--- src/rtl/uart_rx_pkg.sv ---
// Shared types and helpers for the UART receive path.
// Latency: n/a (types, constants and an elaboration-time divisor function only).
// Backpressure: n/a.
package uart_rx_pkg;

    localparam int OVERSAMPLE = 16;

    // Baud select encoding as seen in the CTRL.BAUD register field.
    typedef enum logic [1:0] {
        BAUD_9600   = 2'd0,
        BAUD_38400  = 2'd1,
        BAUD_115200 = 2'd2,
        BAUD_RSVD   = 2'd3
    } ctrl_baud_t;

    typedef enum logic [2:0] {
        ST_IDLE,
        ST_START,
        ST_DATA,
        ST_PARITY,
        ST_STOP
    } rx_state_t;

    typedef struct packed {
        logic       ferr;
        logic       perr;
        logic [7:0] data;
    } rx_entry_t;

    // Clocks per oversample tick, rounded to nearest. Reserved select falls back to 9600.
    function automatic int baud_div(input int clk_freq, input ctrl_baud_t sel);
        int baud;
        case (sel)
            BAUD_38400:  baud = 38400;
            BAUD_115200: baud = 115200;
            default:     baud = 9600;
        endcase
        return (clk_freq + (baud * OVERSAMPLE) / 2) / (baud * OVERSAMPLE);
    endfunction

endpackage

--- src/rtl/uart_rx_fifo.sv ---
// Synchronous show-ahead FIFO: pop_dat always presents the head entry.
// Latency: a push is visible at the head the cycle after it is accepted; pop advances next cycle.
// Backpressure: push while full is dropped unless a pop happens in the same cycle; pop while empty is ignored.
//   clk, rst       : clock, synchronous active-high reset
//   push, push_dat : write request and data
//   pop, pop_dat   : read request and head data
//   full, empty    : occupancy flags
module uart_rx_fifo #(
    parameter int DEPTH = 8,
    parameter int WIDTH = 10
) (
    input  logic             clk,
    input  logic             rst,
    input  logic             push,
    input  logic [WIDTH-1:0] push_dat,
    input  logic             pop,
    output logic [WIDTH-1:0] pop_dat,
    output logic             full,
    output logic             empty
);

    localparam int AW = $clog2(DEPTH);

    logic [WIDTH-1:0] mem [DEPTH];
    logic [AW-1:0]    wr_ptr;
    logic [AW-1:0]    rd_ptr;
    logic [AW:0]      count;
    logic             wr_ok;
    logic             rd_ok;

    assign full    = (count == (AW+1)'(DEPTH));
    assign empty   = (count == '0);
    assign rd_ok   = pop && !empty;
    // A pop on a full FIFO frees the slot the push is about to use.
    assign wr_ok   = push && (!full || rd_ok);
    assign pop_dat = mem[rd_ptr];

    always_ff @(posedge clk) begin
        if (wr_ok) begin
            mem[wr_ptr] <= push_dat;
        end
    end

    always_ff @(posedge clk) begin
        if (rst) begin
            wr_ptr <= '0;
            rd_ptr <= '0;
            count  <= '0;
        end else begin
            if (wr_ok) wr_ptr <= wr_ptr + 1'b1;
            if (rd_ok) rd_ptr <= rd_ptr + 1'b1;
            case ({wr_ok, rd_ok})
                2'b10:   count <= count + 1'b1;
                2'b01:   count <= count - 1'b1;
                default: count <= count;
            endcase
        end
    end

endmodule

--- src/rtl/uart_rx_core.sv ---
// UART receiver: 2-FF pin synchroniser, 16x oversampled frame FSM, show-ahead byte FIFO with error flags.
// Latency: 2 clk pin-to-start-detect; byte at FIFO head and rx_irq pulse one clk after the mid-stop sample.
// Backpressure: none toward the line; a completed byte arriving on a full FIFO is dropped and rx_ovf pulses.
//   rxd            : async serial input (idle 1)       ctrl_baud : 0=9600 1=38400 2=115200 3=9600
//   rx_en          : receive enable                    rx_pop    : pop FIFO head
//   rx_data/ferr/perr : head entry, zero when empty    rx_empty  : FIFO empty
//   rx_irq / rx_ovf   : push / drop pulses             rx_busy   : frame in progress
module uart_rx_core
    import uart_rx_pkg::*;
#(
    parameter int CLK_FREQ   = 18_432_000,
    parameter int FIFO_DEPTH = 8,
    parameter int PARITY_EN  = 1
) (
    input  logic       clk,
    input  logic       rst,
    input  logic       rxd,
    input  logic [1:0] ctrl_baud,
    input  logic       rx_en,
    input  logic       rx_pop,
    output logic [7:0] rx_data,
    output logic       rx_ferr,
    output logic       rx_perr,
    output logic       rx_empty,
    output logic       rx_irq,
    output logic       rx_ovf,
    output logic       rx_busy
);

    localparam int DIV_W = 16;
    localparam logic [DIV_W-1:0] DIV_9600   = DIV_W'(baud_div(CLK_FREQ, BAUD_9600));
    localparam logic [DIV_W-1:0] DIV_38400  = DIV_W'(baud_div(CLK_FREQ, BAUD_38400));
    localparam logic [DIV_W-1:0] DIV_115200 = DIV_W'(baud_div(CLK_FREQ, BAUD_115200));

    rx_state_t        state, state_nxt;
    logic             sync1, rxd_s, rxd_prev;
    logic [DIV_W-1:0] sel_div, div_q, div_cnt;
    logic [3:0]       tick_cnt;
    logic [2:0]       bit_cnt;
    logic [7:0]       shift;
    logic             par_q;
    logic             tick, sample, start_det, push;
    logic             irq_q, ovf_q;
    logic             fifo_full, fifo_empty;
    rx_entry_t        push_ent, head;

    always_comb begin
        case (ctrl_baud_t'(ctrl_baud))
            BAUD_38400:  sel_div = DIV_38400;
            BAUD_115200: sel_div = DIV_115200;
            default:     sel_div = DIV_9600;
        endcase
    end

    // Sample points: 8th tick for mid-start, then every 16th tick (mid-bit).
    assign tick   = (div_cnt == div_q - 1'b1);
    assign sample = tick && (tick_cnt == ((state == ST_START) ? 4'd7 : 4'd15));

    always_ff @(posedge clk) begin
        if (rst) begin
            sync1    <= 1'b1;
            rxd_s    <= 1'b1;
            rxd_prev <= 1'b1;
        end else begin
            sync1    <= rxd;
            rxd_s    <= sync1;
            rxd_prev <= rxd_s;
        end
    end

    always_ff @(posedge clk) begin
        if (rst) state <= ST_IDLE;
        else     state <= state_nxt;
    end

    always_comb begin
        state_nxt = state;
        start_det = 1'b0;
        push      = 1'b0;
        if (!rx_en) begin
            state_nxt = ST_IDLE;
        end else begin
            case (state)
                ST_IDLE: begin
                    if (rxd_prev && !rxd_s) begin
                        start_det = 1'b1;
                        state_nxt = ST_START;
                    end
                end
                ST_START: begin
                    if (sample) state_nxt = rxd_s ? ST_IDLE : ST_DATA;
                end
                ST_DATA: begin
                    if (sample && bit_cnt == 3'd7)
                        state_nxt = (PARITY_EN != 0) ? ST_PARITY : ST_STOP;
                end
                ST_PARITY: begin
                    if (sample) state_nxt = ST_STOP;
                end
                ST_STOP: begin
                    if (sample) begin
                        push      = 1'b1;
                        state_nxt = ST_IDLE;
                    end
                end
                default: state_nxt = ST_IDLE;
            endcase
        end
    end

    always_ff @(posedge clk) begin
        if (rst) begin
            div_q    <= DIV_9600;
            div_cnt  <= '0;
            tick_cnt <= '0;
            bit_cnt  <= '0;
            shift    <= '0;
            par_q    <= 1'b0;
            irq_q    <= 1'b0;
            ovf_q    <= 1'b0;
        end else begin
            irq_q <= push && (!fifo_full || rx_pop);
            ovf_q <= push && fifo_full && !rx_pop;
            if (start_det) begin
                // Divisor frozen for the whole frame.
                div_q    <= sel_div;
                div_cnt  <= '0;
                tick_cnt <= '0;
                bit_cnt  <= '0;
            end else if (state != ST_IDLE) begin
                div_cnt <= tick ? '0 : div_cnt + 1'b1;
                if (tick) tick_cnt <= (state == ST_START && sample) ? 4'd0 : tick_cnt + 4'd1;
                if (sample && state == ST_DATA) begin
                    shift   <= {rxd_s, shift[7:1]};
                    bit_cnt <= bit_cnt + 3'd1;
                end
                if (sample && state == ST_PARITY) par_q <= rxd_s;
            end
        end
    end

    assign push_ent.ferr = ~rxd_s;
    assign push_ent.perr = (PARITY_EN != 0) ? ((^shift) ^ par_q) : 1'b0;
    assign push_ent.data = shift;

    uart_rx_fifo #(
        .DEPTH (FIFO_DEPTH),
        .WIDTH ($bits(rx_entry_t))
    ) u_fifo (
        .clk      (clk),
        .rst      (rst),
        .push     (push),
        .push_dat (push_ent),
        .pop      (rx_pop),
        .pop_dat  (head),
        .full     (fifo_full),
        .empty    (fifo_empty)
    );

    assign rx_empty = fifo_empty;
    assign rx_data  = fifo_empty ? 8'h00 : head.data;
    assign rx_ferr  = fifo_empty ? 1'b0  : head.ferr;
    assign rx_perr  = fifo_empty ? 1'b0  : head.perr;
    assign rx_irq   = irq_q;
    assign rx_ovf   = ovf_q;
    assign rx_busy  = (state != ST_IDLE);

endmodule

--- config.mk ---
export PLATFORM = asap7
export DESIGN_NAME = uart_rx_core
export DESIGN_NICKNAME = d
export VERILOG_FILES = /design/src/rtl/uart_rx_pkg.sv /design/src/rtl/uart_rx_fifo.sv /design/src/rtl/uart_rx_core.sv
export SDC_FILE = /design/constraint.sdc
export NUM_CORES = 1
export LEC_CHECK = 0
export ABC_AREA = 1
export BUFFER_PORTS_ARGS = -buffer_cell BUFx2_ASAP7_75t_R
export CAP_MARGIN = 20
export CELL_PAD_IN_SITES_DETAIL_PLACEMENT = 1
export CELL_PAD_IN_SITES_GLOBAL_PLACEMENT = 1
export CORE_ASPECT_RATIO = 1.4
export CORE_MARGIN = 2
export CORE_UTILIZATION = 30
export CORNER = WC
export DETAILED_ROUTE_END_ITERATION = 10
export PLACE_DENSITY_LB_ADDON = 0.1
export SETUP_SLACK_MARGIN = 40.0
export SLEW_MARGIN = 30
export SYNTH_ARGS = -nofsm -noshare
export SYNTH_HDL_FRONTEND = slang
export SYNTH_SLANG_ARGS = --single-unit
--- constraint.sdc ---
# times in ps, capacitances in fF
create_clock -name clk -period 520 [get_ports clk]
set_clock_uncertainty 15 [all_clocks]
set_input_delay 104 -clock clk [delete_from_list [all_inputs] [get_ports clk]]
set_output_delay 104 -clock clk [all_outputs]
set_load 0.5 [all_outputs]
# == Yosys cells after proc, flatten, opt, wreduce, memory -nomap -nowiden ==
# Memory sizes are Yosys's and may differ from the RTL's. A register that Yosys moved wholly into a read port is not among the register bits.
# Cells that the tools add are included.
# word_totals
output_inout_bits,14
ramBits,80
inputBits,7
reg_bits,66
memories,1
word_cells,99
# classes
reduce_logical,29
n_addsub,8
n_eq_ne,17
bitwise,4
muxes,25
# mem_list
memory,depth,word_bits,read_ports,rd_ports_with_merged_regs,wr,line,rtl
u_fifo.mem,8,10,1,1,1,uart_rx_fifo.sv:24,logic [WIDTH-1:0] mem [DEPTH];
# op_table
operator,count
3-bit two-way mux,7
"16-bit by 1-bit adder with 16-bit output, second input constant",1
16-bit == test,1
16-bit two-way mux,1
"16-bit by 1-bit subtractor with 16-bit output, second input constant",1
3-bit case mux with 5 select lines,1
7-bit case mux with 2 select lines,1
1-bit logical AND,11
1-bit two-way mux,10
"2-bit != test, second input constant",5
"3-bit by 1-bit adder with 3-bit output, second input constant",3
"4-bit by 1-bit adder with 4-bit output, second input constant",2
4-bit two-way mux,2
8-bit two-way mux,1
4-bit case mux with 2 select lines,1
8-bit XOR reduction,1
"3-bit by 2-bit == test with 1-bit output, second input constant",2
"3-bit == test, second input constant",2
3-bit AND reduction,2
5-bit AND reduction,1
"2-bit by 1-bit == test with 1-bit output, second input constant",2
"2-bit == test, second input constant",2
4-bit == test,1
"4-bit == test, second input constant",1
other kinds (13),21

# == Logic depth before layout (Yosys ltp) ==
# depth
depth_word,10
mapped_depth,13
depth_no_buf,13

# == Cells and area by module ==
# From an unflattened synthesis, not the netlist that was laid out.
# unflattened
cells_unflattened,813
area_unflattened_um2,105.151
# modules_own_cells
module,seq_area_each_um2,cells_per_inst,area_per_inst_um2,n_inst
uart_rx_fifo,27.119,481,64.108,1
uart_rx_core,12.830,332,41.043,1

# == Least setup slack after synthesis ==
# No wires, ideal clock.
# synth_path
path_type,flip-flop to flip-flop
start,reg state[2]
end,reg u_fifo.count[2]
setup_ps,30.0
t_arrival_ps,508.7
slack_ps,-33.7
t_required_ps,475.0
path_stages_with_launch,14
path_buffers,0
period_less_slack_ps,553.7
path_cell_list,DFFHQNx1 INVx2 NOR2x2 NAND2x1 NAND2x1 AOI21x1 NAND3x1 OAI21x1 INVx1 FAx1 XOR2x2 NAND2x1 AND2x2 NOR2x1
# synth_between
elab_chain_cells,10
word_cells_on_any_way,13
cone_classes,5 x eq/ne; 5 x mux; 3 x reduce/logical
# synth_rtl
item,line,rtl
"start, declared",uart_rx_core.sv:35,"rx_state_t state, state_nxt;"
"start signal, assigned",uart_rx_core.sv:73,else state <= state_nxt;
3-bit by 1-bit == test with 1-bit output,uart_rx_core.sv:57,assign sample = tick && (tick_cnt == ((state == ST_START) ? 4'd7 : 4'd15));
4-bit two-way mux,uart_rx_core.sv:57,
4-bit == test,uart_rx_core.sv:57,
1-bit logical AND,uart_rx_core.sv:57,
1-bit two-way mux,uart_rx_core.sv:101,if (sample) begin
1-bit two-way mux *,uart_rx_core.sv:83,case (state)
1-bit two-way mux *,uart_rx_core.sv:80,if (!rx_en) begin
1-bit logical AND *,uart_rx_fifo.sv:35,assign wr_ok = push && (!full || rd_ok);
2-bit by 1-bit == test with 1-bit output or 2-bit == test (tied branches),uart_rx_fifo.sv:52,"case ({wr_ok, rd_ok})"
4-bit case mux with 2 select lines or 2-bit nonzero test (tied branches),n/a,
"end signal, assigned",uart_rx_fifo.sv:53,2'b10: count <= count + 1'b1;
"end signal, assigned",uart_rx_fifo.sv:54,2'b01: count <= count - 1'b1;
"end signal, assigned",uart_rx_fifo.sv:55,default: count <= count;
"end, declared",uart_rx_fifo.sv:27,logic [AW:0] count;
# Every way passes the cells marked *; elsewhere a longest branch is shown, timed or not.
# A chain may end at the register's enable or synchronous reset.

==> flow_metrics.env <==
export IMPL_die_y_um=25.8
export IMPL_core_region_area_um2=335
export IMPL_syn_nets=836
export IMPL_ant_nets=0
export IMPL_diodes=0
export IMPL_hold_violations=0
export IMPL_drt_first_iter_violations=84
export IMPL_final_cell_area_um2=133
export IMPL_cp_max_fo=11
export IMPL_clk_pin_slew_ps=19
export IMPL_required_ps=401
export IMPL_ys_ff_latch=137
export IMPL_fmax_mhz=1740
export IMPL_wl_per_cell_um=2.36
export IMPL_wl_m2_um=969
export IMPL_r2r_end="bit_cnt[2]$_SDFFE_PP0P_"
export IMPL_setup_viol=60
export IMPL_end_kind="output pin"
export IMPL_vias=7401
export IMPL_ir_drop_mv=2.56
export IMPL_clockRootBuffer="BUFx8"
export IMPL_fillers=1996
export IMPL_slew_headroom_pct=51.1
export IMPL_final_common_cell="AO21x1"
export IMPL_synthCells=828
export IMPL_reg2reg_depth=15
export IMPL_chipWidth_um=19.6
export IMPL_dieArea_um2=505
export IMPL_status="finished with violations"
export IMPL_grt_pass1_wl_mm=4.14
export IMPL_clk_latency_ps=115
export IMPL_power_frac_seq_pct=34.9
export IMPL_seq_area_frac_synth_pct=39.2
export IMPL_area_growth_pct=30.3
export IMPL_synth_warnings=1
export IMPL_final_max_slew_violation_count=0
export IMPL_hold_start="rxd"
export IMPL_fin_ws_ps=-53.8
export IMPL_violations="negative setup slack"
export IMPL_rsz0062_at_grt="yes"
export IMPL_hold_path_class="in -> reg"
export IMPL_pwr_share_clk_pct=50.6
export IMPL_crit_path_start_kind="flip-flop"
export IMPL_netlist_area_um2=102
export IMPL_post_route_drc_count=0
export IMPL_final_seq_area_um2=40.0
export IMPL_min_path_cells=2
export IMPL_port_buffers=20
export IMPL_drive_gt1_share_pct=35.1
export IMPL_switching_share_pct=23.3
export IMPL_clock_path_buffers=2
export IMPL_route_m4_wl_um=81
export IMPL_place_area_um2=111
export IMPL_power_mw=0.729
export IMPL_grt_pass1_vias=7592
export IMPL_cts_tree="done"
export IMPL_p_sw_mw=0.170
export IMPL_period_share_pct=110
export IMPL_maxCapViolCount=0
export IMPL_leakagePower_nw=2010
export IMPL_via_per_inst=6.48
export IMPL_period_needed_ps=574
export IMPL_dr_pass1_iters=4
export IMPL_grt_max_degree=30
export IMPL_nNetsFinal=977
export IMPL_worstMarginPinSlew_ps=156
export IMPL_holdPathEnd="sync1$_SDFF_PP1_"
export IMPL_numCtsBuffers=17
export IMPL_mostFrequentLayoutCells="AO21x1, DFFHQNx1, INVx1, BUFx2, OAI21x1"
export IMPL_std_cell_rows=80
export IMPL_intPower_mw=0.557
export IMPL_synth_distinct_cells=29
export IMPL_gr_total_overflow=0
export IMPL_p_per_area_nw_per_um2=5500
export IMPL_cts_max_level=4
export IMPL_start_util_pct=30.4
export IMPL_routabilityCongestion=0.546
export IMPL_reg2reg_slack_ps=-23
export IMPL_hpwl_mm=1.87
export IMPL_cts_sinks=137
export IMPL_worstPathArrival_ps=455
export IMPL_cts_hold_buf=0
export IMPL_grt_usage_pct=6.58
export IMPL_wirelength_mm=2.69
export IMPL_rr_startpoint="div_q[1]$_SDFFE_PP0P_"
export IMPL_path_class="reg -> out"
export IMPL_ios=21
export IMPL_multiInputGateArea_um2=57.2
export IMPL_pwr_share_comb_pct=14.4
export IMPL_highest_layer="M5"
export IMPL_avgSynthCellArea_um2=0.123
export IMPL_wl_m3_mm=1.59
==> cells in the mapped netlist, drive strengths merged <==
library cell	count	area share [%]
INV	100	4.4
AND2	16	1.4
AND4	4	0.40
AOI211	2	0.34
NOR3	8	1.3
BUF	52	3.9
NAND2	96	8.3
FA	1	0.20
OR3	22	1.9
OAI21	83	9.5
XOR2	8	1.3
DFFHQN	137	39
NOR2	47	4.2
AOI21	24	2.7
AO21	146	13
NAND3	9	1.5
OR2	2	0.17
AND3	31	2.7
OR4	4	0.40
OA21	32	3.2
OA211	2	0.23
XNOR2	2	0.31
==> cell families (layout without fill, tap and decap cells) <==
family | count (synthesis) | count (layout) | share of synthesized area [%]
AO/OA/AOI/OAI | 289 | 289 | 28.6
AND/OR/NAND/NOR | 239 | 239 | 22.2
buffers and inverters | 152 | 306 | 8.26
flip-flops | 137 | 137 | 39.2
XOR/XNOR | 10 | 10 | 1.57
adder cells (fa/ha/maj) | 1 | 1 | 0.200
==> power by group through the flow <==
| stage | clock (mW) | sequential [mW] | combinational [mW] |
|---|---|---|---|
| floorplan | 0 | 0.261 | 0.0630 |
| global placement | 0 | 0.262 | 0.0914 |
| detailed placement | 0 | 0.262 | 0.0915 |
| CTS | 0.374 | 0.255 | 0.105 |
| global route | 0.382 | 0.255 | 0.112 |
| finish | 0.369 | 0.255 | 0.105 |
==> worst max-delay path, cell delays in order, from the launching register on <==
cell	delay (ps)
DFFHQNx2	114
BUFx3	56
AO21x1	39
AO21x1	36
AO21x1	36
AOI21x1	22
BUFx2	31
==> stage by stage <==
step	TNS, ps	utilization (%)	setup WS [ps]	hold WS, ps	instances
after CTS	-1263	38.9	-55.9	5.62	1130
after global routing	-2575	39.6	-71.6	4.64	1142
after floorplan	-353	-	-32.1	52.4	828
after global placement	-13.5	33.2	-2.92	53.3	1039
final	-985	39.6	-53.8	11.2	1142
after detailed placement	-133	33.2	-8.60	53.6	1039
==> what timing repair did <==
action,4_1_cts,5_1_grt
gates cloned,15,0
setup buffers,44,12
pin swaps,44,28
resized for setup,167,32
setup endpoints to repair,128,130
==> layer usage <==
layer,vias up,track usage (%)
M4,23,1.55
M1,2999,-
M3,144,16.0
M2,4235,12.1
M5,0,1.69
M7,-,0
M6,0,0
==> worst max-delay path by stage <==
stage                                        end  slack (ps)  cells past startpoint
floorplan           u_fifo.count[2]$_SDFFE_PP0P_         -32                     13
global placement    u_fifo.count[1]$_SDFFE_PP0P_          -3                     12
detailed placement  u_fifo.count[1]$_SDFFE_PP0P_          -9                     12
CTS                                   rx_data[0]         -56                      6
global route                          rx_data[0]         -72                      6
finish                                rx_data[5]         -54                      6
==> flip-flops by register name (all words and copies together) (netlist names), 3 cells and up, named ones only <==
signal         flops
bit_cnt            3
div_cnt           16
div_q              4
shift              8
state              3
tick_cnt           4
u_fifo.count       4
u_fifo.mem        80
u_fifo.rd_ptr      3
u_fifo.wr_ptr      3
==> layout make-up <==
cell class	instances	share of cell area (%)
inverters	100	3.48
well taps	160	3.52
repair inverters	1	0.0769
multi-input cells	539	43.1
flip-flops and latches	137	30.1
repair buffers	173	13.5
clock inverters	5	0.297
clock buffers	27	5.87
Power figures use the tool's default switching activity.
